[src/rtl/password_enumerator_if.sv]
// password_enumerator_if
//   Candidate stream between password_enumerator (master) and its consumer,
//   normally the MD4 loader (slave).
//   start        : one-cycle request to begin enumeration (consumer -> enumerator)
//   out_ready    : consumer accepts the current candidate
//   out_valid    : candidate on passwd_chars/passwd_len is valid
//   passwd_chars : packed candidate, char 0 in [159:152], zero-padded past passwd_len
//   passwd_len   : candidate length in bytes
//   exhausted    : every candidate has been accepted
//   count        : accepted candidates since the last start, saturating
interface password_enumerator_if;
  logic         start;
  logic         out_ready;
  logic         out_valid;
  logic [159:0] passwd_chars;
  logic [7:0]   passwd_len;
  logic         exhausted;
  logic [31:0]  count;

  modport master (
    input  start, out_ready,
    output out_valid, passwd_chars, passwd_len, exhausted, count
  );

  modport slave (
    output start, out_ready,
    input  out_valid, passwd_chars, passwd_len, exhausted, count
  );
endinterface

[src/rtl/password_enumerator.sv]
// password_enumerator
//   Walks every string over the byte range CHAR_FIRST..CHAR_LAST, shortest
//   first and lexicographic within a length, from MIN_LEN to MAX_LEN bytes.
//   One candidate is presented per accepted handshake, in the packed form the
//   MD4 loader consumes. Exhaustion is flagged after the final accept.
//   clk     : single clock, rising edge
//   reset_n : asynchronous active-low reset
//   bus     : candidate stream (master side), see password_enumerator_if
module password_enumerator #(
  parameter int         MIN_LEN    = 1,
  parameter int         MAX_LEN    = 20,
  parameter logic [7:0] CHAR_FIRST = 8'h61,
  parameter logic [7:0] CHAR_LAST  = 8'h7a
) (
  input  logic                  clk,
  input  logic                  reset_n,
  password_enumerator_if.master bus
);

  typedef enum logic [1:0] {IDLE, RUN, DONE} state_t;

  state_t       state_q, state_d;
  logic [159:0] chars_q, chars_d;
  logic [7:0]   len_q, len_d;
  logic [31:0]  count_q, count_d;
  logic         valid_q, valid_d;
  logic         exh_q, exh_d;

  logic [159:0] bump_chars;   // odometer step within the current length
  logic         carry;        // carry out of char 0: every position was CHAR_LAST
  logic [159:0] grow_chars;   // first candidate of length len_q+1
  logic [159:0] first_chars;  // first candidate of length MIN_LEN

  // Odometer: char len_q-1 is least significant; positions past len_q are
  // skipped so the zero padding is never disturbed.
  always_comb begin
    bump_chars  = chars_q;
    carry       = 1'b1;
    grow_chars  = '0;
    first_chars = '0;
    for (int i = 19; i >= 0; i--) begin
      if (8'(i) < len_q && carry) begin
        if (chars_q[159-8*i -: 8] == CHAR_LAST) begin
          bump_chars[159-8*i -: 8] = CHAR_FIRST;
        end else begin
          bump_chars[159-8*i -: 8] = chars_q[159-8*i -: 8] + 8'd1;
          carry = 1'b0;
        end
      end
    end
    for (int i = 0; i < 20; i++) begin
      if (8'(i) <= len_q) grow_chars[159-8*i -: 8] = CHAR_FIRST;
      if (i < MIN_LEN)    first_chars[159-8*i -: 8] = CHAR_FIRST;
    end
  end

  // Next-state and register updates; everything holds unless changed below.
  always_comb begin
    state_d = state_q;
    chars_d = chars_q;
    len_d   = len_q;
    count_d = count_q;
    valid_d = valid_q;
    exh_d   = exh_q;
    case (state_q)
      IDLE, DONE: begin
        if (bus.start) begin
          state_d = RUN;
          chars_d = first_chars;
          len_d   = 8'(MIN_LEN);
          count_d = '0;
          valid_d = 1'b1;
          exh_d   = 1'b0;
        end
      end
      RUN: begin
        // start is deliberately ignored here: enumeration never restarts mid-run.
        if (valid_q && bus.out_ready) begin
          if (count_q != 32'hFFFF_FFFF) count_d = count_q + 32'd1;
          if (!carry) begin
            chars_d = bump_chars;
          end else if (len_q < 8'(MAX_LEN)) begin
            len_d   = len_q + 8'd1;
            chars_d = grow_chars;
          end else begin
            // Last candidate stays on the data outputs.
            state_d = DONE;
            valid_d = 1'b0;
            exh_d   = 1'b1;
          end
        end
      end
      default: state_d = IDLE;
    endcase
  end

  always_ff @(posedge clk or negedge reset_n) begin
    if (!reset_n) begin
      state_q <= IDLE;
      chars_q <= '0;
      len_q   <= '0;
      count_q <= '0;
      valid_q <= 1'b0;
      exh_q   <= 1'b0;
    end else begin
      state_q <= state_d;
      chars_q <= chars_d;
      len_q   <= len_d;
      count_q <= count_d;
      valid_q <= valid_d;
      exh_q   <= exh_d;
    end
  end

  assign bus.out_valid    = valid_q;
  assign bus.passwd_chars = chars_q;
  assign bus.passwd_len   = len_q;
  assign bus.count        = count_q;
  assign bus.exhausted    = exh_q;

endmodule

[src/flat_wrapper.sv]
// flat-port wrapper written by rule: the top's interface ports become plain ports
module password_enumerator_flat 
#(
  parameter int         MIN_LEN    = 1,
  parameter int         MAX_LEN    = 20,
  parameter logic [7:0] CHAR_FIRST = 8'h61,
  parameter logic [7:0] CHAR_LAST  = 8'h7a
)
  (clk, reset_n, bus_start, bus_out_ready, bus_out_valid, bus_passwd_chars, bus_passwd_len, bus_exhausted, bus_count);
  password_enumerator_if bus_i ();
  input  logic clk;
  input  logic reset_n;
  input wire logic [$bits(bus_i.start)-1:0] bus_start;
  input wire logic [$bits(bus_i.out_ready)-1:0] bus_out_ready;
  output wire logic [$bits(bus_i.out_valid)-1:0] bus_out_valid;
  output wire logic [$bits(bus_i.passwd_chars)-1:0] bus_passwd_chars;
  output wire logic [$bits(bus_i.passwd_len)-1:0] bus_passwd_len;
  output wire logic [$bits(bus_i.exhausted)-1:0] bus_exhausted;
  output wire logic [$bits(bus_i.count)-1:0] bus_count;
  assign bus_i.start = bus_start;
  assign bus_i.out_ready = bus_out_ready;
  assign bus_out_valid = bus_i.out_valid;
  assign bus_passwd_chars = bus_i.passwd_chars;
  assign bus_passwd_len = bus_i.passwd_len;
  assign bus_exhausted = bus_i.exhausted;
  assign bus_count = bus_i.count;
  password_enumerator #(.MIN_LEN(MIN_LEN), .MAX_LEN(MAX_LEN), .CHAR_FIRST(CHAR_FIRST), .CHAR_LAST(CHAR_LAST)) u_core (.clk(clk), .reset_n(reset_n), .bus(bus_i));
endmodule
[config.mk]
export PLATFORM = ihp-sg13g2
export DESIGN_NAME = password_enumerator_flat
export DESIGN_NICKNAME = d
export VERILOG_FILES = /design/src/rtl/password_enumerator_if.sv /design/src/rtl/password_enumerator.sv /design/src/flat_wrapper.sv
export SDC_FILE = /design/constraint.sdc
export NUM_CORES = 1
export LEC_CHECK = 0
export ABC_CLOCK_PERIOD_IN_PS = 3600
export BUFFER_PORTS_ARGS = -buffer_cell sg13g2_buf_2
export CORE_MARGIN = 18
export CORE_UTILIZATION = 41
export DETAILED_ROUTE_END_ITERATION = 8
export PLACE_DENSITY = 0.72
export SLEW_MARGIN = 5
export SYNTH_ARGS = -nofsm -noshare
export SYNTH_HDL_FRONTEND = slang
export SYNTH_SLANG_ARGS = --single-unit
[constraint.sdc]
create_clock -name clk -period 3.6 [get_ports clk]
set_input_delay 0.36 -clock clk [delete_from_list [all_inputs] [get_ports clk]]
set_output_delay 0.36 -clock clk [all_outputs]
set_load 0.02 [all_outputs]
==> results of run 1 <==
==> path summary, 6_finish.rpt <==
check	start	end
min in group asynchronous	reset_n	u_core.bus.passwd_chars[144]$_DFFE_PN0P_
max in group asynchronous	reset_n	u_core.bus.passwd_chars[18]$_DFFE_PN0P_
hold / removal	bus_start	u_core.state_q[0]$_DFFE_PN0P_
hold reg to reg	u_core.bus.exhausted$_DFFE_PN0P_	u_core.bus.exhausted$_DFFE_PN0P_
setup reg to reg	u_core.bus.passwd_len[4]$_DFFE_PN0P_	u_core.bus.passwd_chars[110]$_DFFE_PN0P_
setup / recovery	u_core.bus.passwd_len[4]$_DFFE_PN0P_	u_core.bus.passwd_chars[110]$_DFFE_PN0P_
==> per-stage QoR <==
step	setup slack (ns)	util [%]	std cells	hold slack, ns
floorplan	1.42	-	1692	0.306
global placement	0.703	44.3	1891	0.292
detailed placement	0.652	44.3	1891	0.296
CTS	0.633	46.7	1925	0.250
global route	0.290	46.7	1925	0.257
finish	0.510	46.7	1925	0.270
==> critical path, cell delays in order (launching register included) <==
cell and delay, ns:
dfrbpq_1 0.29, nor4_2 0.26, buf_1 0.23, buf_1 0.19, nand2_1 0.17, a21oi_1 0.20, o21ai_1 0.20, a21oi_1 0.12
o21ai_1 0.08, a21oi_1 0.28, buf_1 0.26, buf_1 0.21, buf_1 0.20, a21oi_1 0.07, o21ai_1 0.12, a21oi_1 0.08
==> cells in the mapped netlist <==
master and n:
nor2b_1 39, nor3_1 32, nand3_1 94, and3_1 14, nor4_2 3, nand2_2 1, dfrbpq_1 204, buf_1 88
nand3b_1 14, nand4_1 44, mux2_1 19, a21oi_2 7, a22oi_1 49, and2_1 80, buf_4 13, nand2b_1 39
and4_1 10, buf_2 39, nor2_1 142, and3_2 1, or3_1 12, nor2_2 1, nor4_1 24, or2_1 26
xor2_1 1, inv_1 95, a21oi_1 129, a221oi_1 20, o21ai_1 257, or4_1 5, nand2_1 140, a21o_1 48
nor3_2 2
==> power breakdown <==
group | total, W | internal [W] | switching, W
clock network | 0.00192 | 0.00123 | 0.000695
logic | 0.00235 | 0.000845 | 0.00151
registers | 0.00424 | 0.00378 | 0.000460
==> per-layer routing <==
| metal | wire length, µm | part of all wire, % |
|---|---|---|
| Metal5 | 119 | 0.20 |
| Metal4 | 2850 | 4.7 |
| Metal3 | 26900 | 45 |
| Metal2 | 30300 | 50 |
==> placed cells by master (no fill, tap or decap), types with 39 or more instances in the layout <==
master      n
nor2_1    142
and2_1     80
a22oi_1    49
nor2b_1    39
nand2_1   140
a21o_1     48
buf_1     133
buf_2     206
nand4_1    44
dfrbpq_1  204
o21ai_1   257
nand2b_1   39
a21oi_1   129
nand3_1    94
inv_1      95
==> sequential cells by signal, indices dropped and copies added (netlist names) <==
signal	flops
u_core.bus.passwd_chars	160
u_core.bus.count	32
u_core.bus.passwd_len	8
u_core.state_q	2
u_core.bus.exhausted	1
u_core.bus.out_valid	1
==> final cells by class <==
cell class	count	area, µm²
inverters	95	517
multi-input cells	1253	11900
repair buffers	339	2830
clock inverters	1	10.9
fillers	3445	30300
clock buffers	33	1390
flip-flops and latches	204	9990
==> cells by family (layout without fill, tap and decap cells) <==
group                  count (synthesis)  in the layout
buffers and inverters                235            468
AO/OA/AOI/OAI                        510            510
multiplexers                          19             19
XOR/XNOR                               1              1
AND/OR/NAND/NOR                      723            723
flip-flops                           204            204
==> impl_metrics.csv, run 1 <==
group,metric,value,unit
power,power_density,320,nW/µm²
placed_design,gp_congestion,0.527,
grt,grtUsageTotal,10.0,%
placed_design,dp_hpwl,47400,µm
cells_and_area,area_growth,13.0,%
synth,yosys.area.top_type,"dfrbpq_1",
floorplan,num_rows,63,
clocking,cts_buffers,31,
grt,metal2_usage,24.6,%
sta,fin_skew,0.00978,ns
synth,yosysSeqAreaShare,42.4,%
sta,slew_headroom,75.0,%
sta,clock.fmax,324,MHz
floorplan,core_area,56900,µm²
clocking,tritoncts,"done",
power,ir_worst_vdd,5.78,mV
critical_path,critical_path_class,"flop to flop",
clocking,clock_latency,0.31,ns
sta,tightest_slew,0.627,ns
detailed_routing,drt-total-wl,60200,µm
floorplan,pin_count,206,
detailed_routing,postRouteAntennaNets,0,
critical_path,rrSetupSlack,0.51,ns
grt,grt_use_metal4,0.412,%
synth,synthXorXnorAreaFrac,0.0617,%
cells_and_area,final_nets,1928,
grt,grt_pass1_vias,12900,
placed_design,placed_area,25200,µm²
detailed_routing,avgRoutedWirePerCell,31.3,µm
sta,rsz0062_at_grt,"no",
clocking,clock_sinks,204,
floorplan,die_h,276,µm
power,power,0.00852,W
detailed_routing,dr.pass1.iters,5,
grt,grt_overflow,0,
power,p_leak,2020,nW
floorplan,fp.dieW,276,µm
run,drv_cap,0,
critical_path,path_max_fanout,8,
floorplan,start_util,41.4,%
sta,report.final.slew_viol_count,0,
synth,synthesis.area,23500,µm²
synth,ys_top_cells_by_area,"dfrbpq_1 (42%), o21ai_1 (9.9%), a21oi_1 (5.0%), nor2_1 (4.4%), nand2_1 (4.3%)",
clocking,clockBufferDepth,3,
clocking,htree_levels,2,
critical_path,r2r_cells,15,
grt,antenna_found_initial,0,
clocking,path_clk_slew,0.03,ns
detailed_routing,drc_errors,0,
sta,drv_fanout,0,
min_path,min_path_cells,3,
synth,synth_comb_area_leader,"simple AND/OR/NAND/NOR gates",
synth,syn_area_per_cell,13.9,µm²
synth,ys.warnings.count,1,
clocking,cts_setup_buffers,0,
detailed_routing,via_per_inst,6.92,
floorplan,taps,0,
synth,synth_top_cell_area_share,42.4,%
sta,finalHoldViolCount,0,
critical_path,cp-end-kind,"flop",
synth,synthMuxAreaShare,1.46,%
critical_path,critPathArrivalTime,3.27,ns
sta,fin_tns_setup,0,ns
synth,synth_seq_cells,204,
floorplan,die-area,76000,µm²
run_status,status,"complete, no violations",
detailed_routing,vias,13300,
placed_design,port_buffers,205,
clocking,cts-root-buf,"buf_8",
detailed_routing,drt_iter0_drc,1073,
grt,top_usage_layer,"Metal2",
critical_path,critPathLaunchType,"flop",
cells_and_area,finalInstanceArea,26600,µm²
grt,grt_max_degree,9,
synth,syn-num-nets,1696,
synth,syn_inst,1692,
sta,period_share,85.8,%
clocking,cts.repair.resized,0,
cells_and_area,antennaDiodeCount,0,
sta,layout_min_cycle_time,3.09,ns
min_path,worstHoldPathType,"input pin to flop",
clocking,ctsHoldBuffers,0,
sta,setup_viol,0,
synth,synth.distinct_cells,33,
synth,synth_compound_area_share,21.4,%
cells_and_area,final_layout_size_suffix_gt1_share,13.2,%
critical_path,required,3.78,ns
synth,synth_simple_gate_area_share,27.4,%
grt,metal3_usage,16.0,%
grt,grt_pass1_wl,91700,µm
(Power assumes the default switching activity.)
==> run 2, diff against run 1 <==
--- a/config.mk
+++ b/config.mk
@@ -6,11 +6,13 @@
 export NUM_CORES = 1
 export LEC_CHECK = 0
 export ABC_CLOCK_PERIOD_IN_PS = 3600
-export BUFFER_PORTS_ARGS = -buffer_cell sg13g2_buf_2
+export CELL_PAD_IN_SITES_DETAIL_PLACEMENT = 0
+export CELL_PAD_IN_SITES_GLOBAL_PLACEMENT = 2
 export CORE_MARGIN = 18
 export CORE_UTILIZATION = 41
 export DETAILED_ROUTE_END_ITERATION = 8
-export PLACE_DENSITY = 0.72
+export DONT_BUFFER_PORTS = 1
+export PLACE_DENSITY = 0.95
 export SLEW_MARGIN = 5
 export SYNTH_ARGS = -nofsm -noshare
 export SYNTH_HDL_FRONTEND = slang
==> impl_metrics.csv, run 2 (same netlist as run 1, synthesis figures left out) <==
group,metric,value,unit
critical_path,critPathLaunchType,"flop",
cells_and_area,antennaDiodeCount,0,
clocking,cts.repair.resized,0,
cells_and_area,final_cell_mix,"o21ai_1 (257), dfrbpq_1 (204), nor2_1 (142)",
floorplan,fp.dieW,276,µm
detailed_routing,dr.pass1.iters,4,
floorplan,pin_count,206,
clocking,clock_sinks,204,
grt,grt_overflow,0,
critical_path,path_max_fanout,8,
cells_and_area,n_fill_cell,3527,
detailed_routing,maxUsedRoutingLayer,"Metal5",
floorplan,start_util,41.4,%
placed_design,gp_congestion,0.516,
sta,fin_skew,0.00910,ns
detailed_routing,drt_iter0_drc,735,
cells_and_area,largest_reg_flops,160,
placed_design,port_buffers,0,
floorplan,die_h,276,µm
critical_path,path_delay_family,"compound AO/OA/AOI/OAI gates",
detailed_routing,postRouteAntennaNets,0,
cells_and_area,final_common_cell,"o21ai_1",
power,power_density,331,nW/µm²
sta,fin_tns_setup,0,ns
grt,antenna_found_initial,0,
run,drv_cap,0,
sta,setup_viol,0,
power,ir_worst_vdd,5.49,mV
grt,grt_pass1_wl,88400,µm
sta,layout_min_cycle_time,3.28,ns
sta,period_share,91.2,%
detailed_routing,wl_metal4,1730,µm
critical_path,crit_path_frequent_cell,"buf_1",
sta,finalHoldViolCount,0,
power,p_leak,2130,nW
cells_and_area,layout.cells.non_filler,1691,
grt,grt_pass1_vias,12000,
clocking,cts-root-buf,"buf_8",
clocking,cts_buffers,31,
run_status,status,"complete, no violations",
critical_path,required,3.78,ns
sta,report.final.slew_viol_count,0,
clocking,clock_latency,0.31,ns
clocking,ctsHoldBuffers,0,
detailed_routing,drt-metal2-wl,29400,µm
floorplan,die-area,76000,µm²
detailed_routing,avgRoutedWirePerCell,34.3,µm
clocking,tritoncts,"done",
sta,tightest_slew,0.590,ns
min_path,worstHoldPathType,"input pin to async pin",
clocking,clockBufferDepth,3,
detailed_routing,vias,12200,
sta,clock.fmax,304,MHz
critical_path,critPathArrivalTime,3.47,ns
cells_and_area,final_layout_size_suffix_gt1_share,3.49,%
cells_and_area,area_growth,4.24,%
detailed_routing,via_per_inst,7.20,
sta,drv_fanout,0,
detailed_routing,drt-total-wl,57900,µm
grt,grt_max_degree,205,
detailed_routing,drc_errors,0,
critical_path,critical_path_class,"flop to flop",
critical_path,max_stage_delay,0.41,ns
clocking,htree_levels,2,
critical_path,cp-end-kind,"flop",
floorplan,taps,0,
detailed_routing,wl_metal3,26800,µm
placed_design,dp_hpwl,43900,µm
critical_path,cp_slowest_cell,"o21ai_1",
clocking,path_clk_slew,0.03,ns
sta,rsz0062_at_grt,"no",
floorplan,core_area,56900,µm²
critical_path,crit_chain,"buf_1 -> nand2_1 -> o21ai_1 -> a21oi_2 -> o21ai_1 -> a221oi_1 -> nor2_1 -> buf_1 -> buf_1 -> buf_1 -> nand2_1 -> a21oi_1 -> mux2_1",
grt,grtUsageTotal,9.75,%
clocking,cts_setup_buffers,0,
cells_and_area,final_nets,1694,
floorplan,num_rows,63,
critical_path,critPathBufInv,4,
placed_design,dp_cells,1657,
sta,slew_headroom,76.5,%
[run 2: final cells by class]
class | count | area (µm²) | area share [%]
multi-input combinational | 1253 | 11900 | 48.3
sequential | 204 | 9990 | 40.7
clock buffer | 33 | 1390 | 5.66
timing repair buffer | 105 | 780 | 3.18
inverter | 95 | 517 | 2.11
clock inverter | 1 | 10.9 | 0.0444
[run 2: worst paths after layout]
kind,start,end,slack [ns],depth (start not counted)
setup / recovery,u_core.bus.passwd_len[3]$_DFFE_PN0P_,u_core.bus.passwd_chars[111]$_DFFE_PN0P_,0.32,13
hold / removal,reset_n,u_core.bus.passwd_chars[18]$_DFFE_PN0P_,0.19,0
setup reg to reg,u_core.bus.passwd_len[3]$_DFFE_PN0P_,u_core.bus.passwd_chars[111]$_DFFE_PN0P_,0.32,13
hold reg to reg,u_core.state_q[1]$_DFFE_PN0P_,u_core.state_q[1]$_DFFE_PN0P_,0.34,2
max in group asynchronous,reset_n,u_core.bus.count[27]$_DFFE_PN0P_,3.22,0
min in group clk,bus_start,u_core.state_q[0]$_DFFE_PN0P_,0.20,2
[run 2: per-stage QoR]
stage          util [%]  worst slack [ns]  hold WS, ns  total power (W)  area (µm²)
2_1_floorplan         -              1.42        0.306          0.00568       23500
3_3_place_gp       40.7             0.306        0.334          0.00621       23100
3_5_place_dp       40.7             0.395        0.334          0.00624       23100
4_1_cts            43.1             0.374        0.182          0.00817       24500
5_1_grt            43.1            0.0931        0.182          0.00854       24500
6_report           43.1             0.316        0.192          0.00813       24500
[run 2: metal layers]
metal	track usage (%)	vias to the layer above
Metal1	-	6053
Metal4	0.220	2
Metal5	0	-
Metal2	23.8	5855
Metal3	15.9	261
[run 2: where the power goes]
part           internal (W)  switching [W]
Clock               0.00123       0.000696
Sequential          0.00378       0.000812
Combinational      0.000592        0.00102
==> run 3, diff against run 2 <==
--- a/config.mk
+++ b/config.mk
@@ -5,6 +5,7 @@
 export SDC_FILE = /design/constraint.sdc
 export NUM_CORES = 1
 export LEC_CHECK = 0
+export ABC_AREA = 1
 export ABC_CLOCK_PERIOD_IN_PS = 3600
 export CELL_PAD_IN_SITES_DETAIL_PLACEMENT = 0
 export CELL_PAD_IN_SITES_GLOBAL_PLACEMENT = 2
==> impl_metrics.csv, run 3 <==
group,metric,value,unit
synth,synth_common_cells,"nand2_1 (643), dfrbpq_1 (204), nand3_1 (186), nor2_1 (180), inv_1 (158)",
floorplan,die_h,282,µm
power,p_leak,2140,nW
run_status,status,"complete, no violations",
floorplan,num_rows,64,
placed_design,port_buffers,0,
synth,synthesis.area,24800,µm²
sta,drv_fanout,0,
critical_path,r2r_cells,43,
placed_design,dp_hpwl,42400,µm
critical_path,max_stage_delay,0.19,ns
critical_path,required,3.79,ns
synth,yosys.area.top_type,"dfrbpq_1",
synth,syn-num-nets,1943,
grt,grt_max_degree,205,
synth,syn_area_per_cell,12.8,µm²
detailed_routing,via_per_inst,5.88,
sta,tightest_slew,0.651,ns
critical_path,path_delay_family,"simple AND/OR/NAND/NOR gates",
critical_path,rrSetupSlack,0.15,ns
sta,timing.final.ws_setup,0.148,ns
grt,grt_pass1_wl,83400,µm
clocking,tritoncts,"done",
critical_path,critical_path_class,"flop to flop",
synth,synthMuxAreaShare,0,%
sta,fin_skew,0.0109,ns
critical_path,cp-end-kind,"flop",
floorplan,start_util,41.7,%
clocking,ctsHoldBuffers,0,
placed_design,pre_cts_ws,0.0403,ns
synth,synth.distinct_cells,31,
detailed_routing,drc_errors,0,
clocking,clockBufferDepth,3,
cells_and_area,final_cell_mix,"nand2_1 (612), dfrbpq_1 (204), nand3_1 (186)",
cells_and_area,n_fill_cell,3701,
critical_path,worstReg2RegStart,"u_core.bus.count[1]$_DFFE_PN0P_",
detailed_routing,drt_iter0_drc,578,
floorplan,pin_count,206,
synth,synth_compound_area_share,3.14,%
cells_and_area,layout.cells.non_filler,2070,
cells_and_area,final_nets,2073,
clocking,cts_buffers,31,
placed_design,gp_congestion,0.515,
clocking,path_clk_slew,0.03,ns
floorplan,die-area,79400,µm²
floorplan,core_area,59300,µm²
grt,antenna_found_initial,0,
detailed_routing,drt-total-wl,56500,µm
min_path,worstHoldPathType,"input pin to async pin",
critical_path,path_max_fanout,8,
critical_path,critPathArrivalTime,3.64,ns
clocking,cts-root-buf,"buf_8",
detailed_routing,dr.pass1.iters,5,
clocking,htree_levels,2,
cells_and_area,final_common_cell,"nand2_1",
critical_path,critPathLaunch,"u_core.bus.count[1]$_DFFE_PN0P_",
power,power_density,340,nW/µm²
synth,yosysSeqAreaShare,40.4,%
placed_design,dp_cells,1953,
critical_path,cp_slowest_cell,"dfrbpq_1",
detailed_routing,postRouteAntennaNets,0,
run,drv_cap,0,
critical_path,reg2reg_to,"u_core.bus.count[11]$_DFFE_PN0P_",
synth,synth_seq_cells,204,
detailed_routing,avgRoutedWirePerCell,27.3,µm
cells_and_area,antennaDiodeCount,0,
sta,period_share,95.9,%
sta,slew_headroom,74.1,%
synth,ys_top_cells_by_area,"dfrbpq_1 (40%), nand2_1 (19%), nand3_1 (6.8%), nor2_1 (5.3%), xnor2_1 (3.8%)",
power,ir_worst_vdd,9.40,mV
cells_and_area,final_layout_size_suffix_gt1_share,10.2,%
sta,clock.fmax,290,MHz
sta,finalHoldViolCount,0,
synth,synth_comb_area_leader,"simple AND/OR/NAND/NOR gates",
sta,setup_viol,0,
detailed_routing,vias,12200,
cells_and_area,largest_reg_flops,160,
grt,grt_overflow,0,
critical_path,crit_path_frequent_cell,"nor2_2",
sta,layout_min_cycle_time,3.45,ns
sta,report.final.slew_viol_count,0,
sta,rsz0062_at_grt,"yes",
synth,ys.warnings.count,1,
synth,synth_ff_type,"dfrbpq_1",
critical_path,critPathBufInv,8,
synth,synth_simple_gate_area_share,40.2,%
grt,grtUsageTotal,8.86,%
grt,grt_pass1_vias,11700,
cells_and_area,area_growth,8.33,%
synth,synth.most_common_cell,"nand2_1",
critical_path,critPathLaunchType,"flop",
synth,synth_top_cell_area_share,40.4,%
clocking,clock_sinks,204,
floorplan,fp.dieW,282,µm
synth,synthXorXnorAreaFrac,5.63,%
clocking,clock_latency,0.31,ns
floorplan,taps,0,
synth,syn_inst,1939,
run 3: changes by cell type in the layout (fill, tap and decap cells not counted), moves of 46 or more:
cell,previous run,this run
nand2_1,140,612
xnor2_1,0,64
and2_1,80,8
a21o_1,48,2
a21oi_1,129,31
o21ai_1,257,44
nand3_1,94,186
nand2_2,1,55
a22oi_1,49,1
buf_1,95,167
inv_1,95,157
run 3: power breakdown:
part | switching, W | total, W | internal (W)
registers | 0.000334 | 0.00382 | 0.00349
logic | 0.00222 | 0.00336 | 0.00114
clock network | 0.000704 | 0.00193 | 0.00123
total | 0.00325 | 0.00912 | 0.00586
run 3: stage by stage:
step	hold slack, ns	total power (W)	TNS, ns	cell area, µm²	utilization, %
2_1_floorplan	0.299	0.00634	0	24800	-
3_3_place_gp	0.287	0.00671	0	24200	40.9
3_5_place_dp	0.299	0.00675	0	24200	40.9
4_1_cts	0.298	0.00867	0	25600	43.2
5_1_grt	0.342	0.00964	-1.77	26800	45.2
6_report	0.185	0.00912	0	26800	45.2
run 3: cell type report:
cell class                      count  area, µm²  share of cell area, %
Clock inverter                      1       10.9                 0.0406
Sequential cell                   204       9990                   37.3
Multi-Input combinational cell   1422      12300                   45.9
Clock buffer                       33       1390                   5.18
Timing Repair Buffer              230       2100                   7.81
Inverter                          180       1030                   3.85
run 3: kinds of logic (layout without fill, tap and decap cells):
group,Yosys count,after routing
and+or+nand+nor,1243,1243
buffers and inverters,313,444
DFF,204,204
xor gates and xnor gates,96,96
AOI/OAI and AO/OA,83,83
run 3: worst max path at each step:
stage / cells after the start / slack [ns] / endpoint
3_3_place_gp: 37 / 0.14 / u_core.bus.passwd_chars[72]$_DFFE_PN0P_
6_report: 43 / 0.15 / u_core.bus.count[11]$_DFFE_PN0P_
2_1_floorplan: 45 / 0.50 / u_core.bus.count[16]$_DFFE_PN0P_
5_1_grt: 43 / -0.08 / u_core.bus.count[16]$_DFFE_PN0P_
3_5_place_dp: 40 / 0.04 / u_core.bus.passwd_chars[58]$_DFFE_PN0P_
4_1_cts: 40 / 0.009 / u_core.bus.passwd_chars[58]$_DFFE_PN0P_
run 3: layer usage:
layer	vias up	GRT usage [%]	part of all wire [%]	wire, µm
Metal1	6421	-	-	-
Metal2	5554	21.3	52	29500
Metal3	195	14.7	46	25700
Metal4	0	0.140	2.2	1270
Metal5	-	0	0	0
run 3: repair_timing:
| item | 4_1_cts | 5_1_grt |
|---|---|---|
| setup buffers | 0 | 83 |
| resized for setup | 0 | 125 |
| endpoints found under the setup margin | 0 | 197 |
run 3: worst reg2reg max path: cells and delay by family (launching register included):
kind	cells	stage delay, ns
simple gates	34	2.72
buf+inv	8	0.41
flops	1	0.19
compound gates	1	0.05
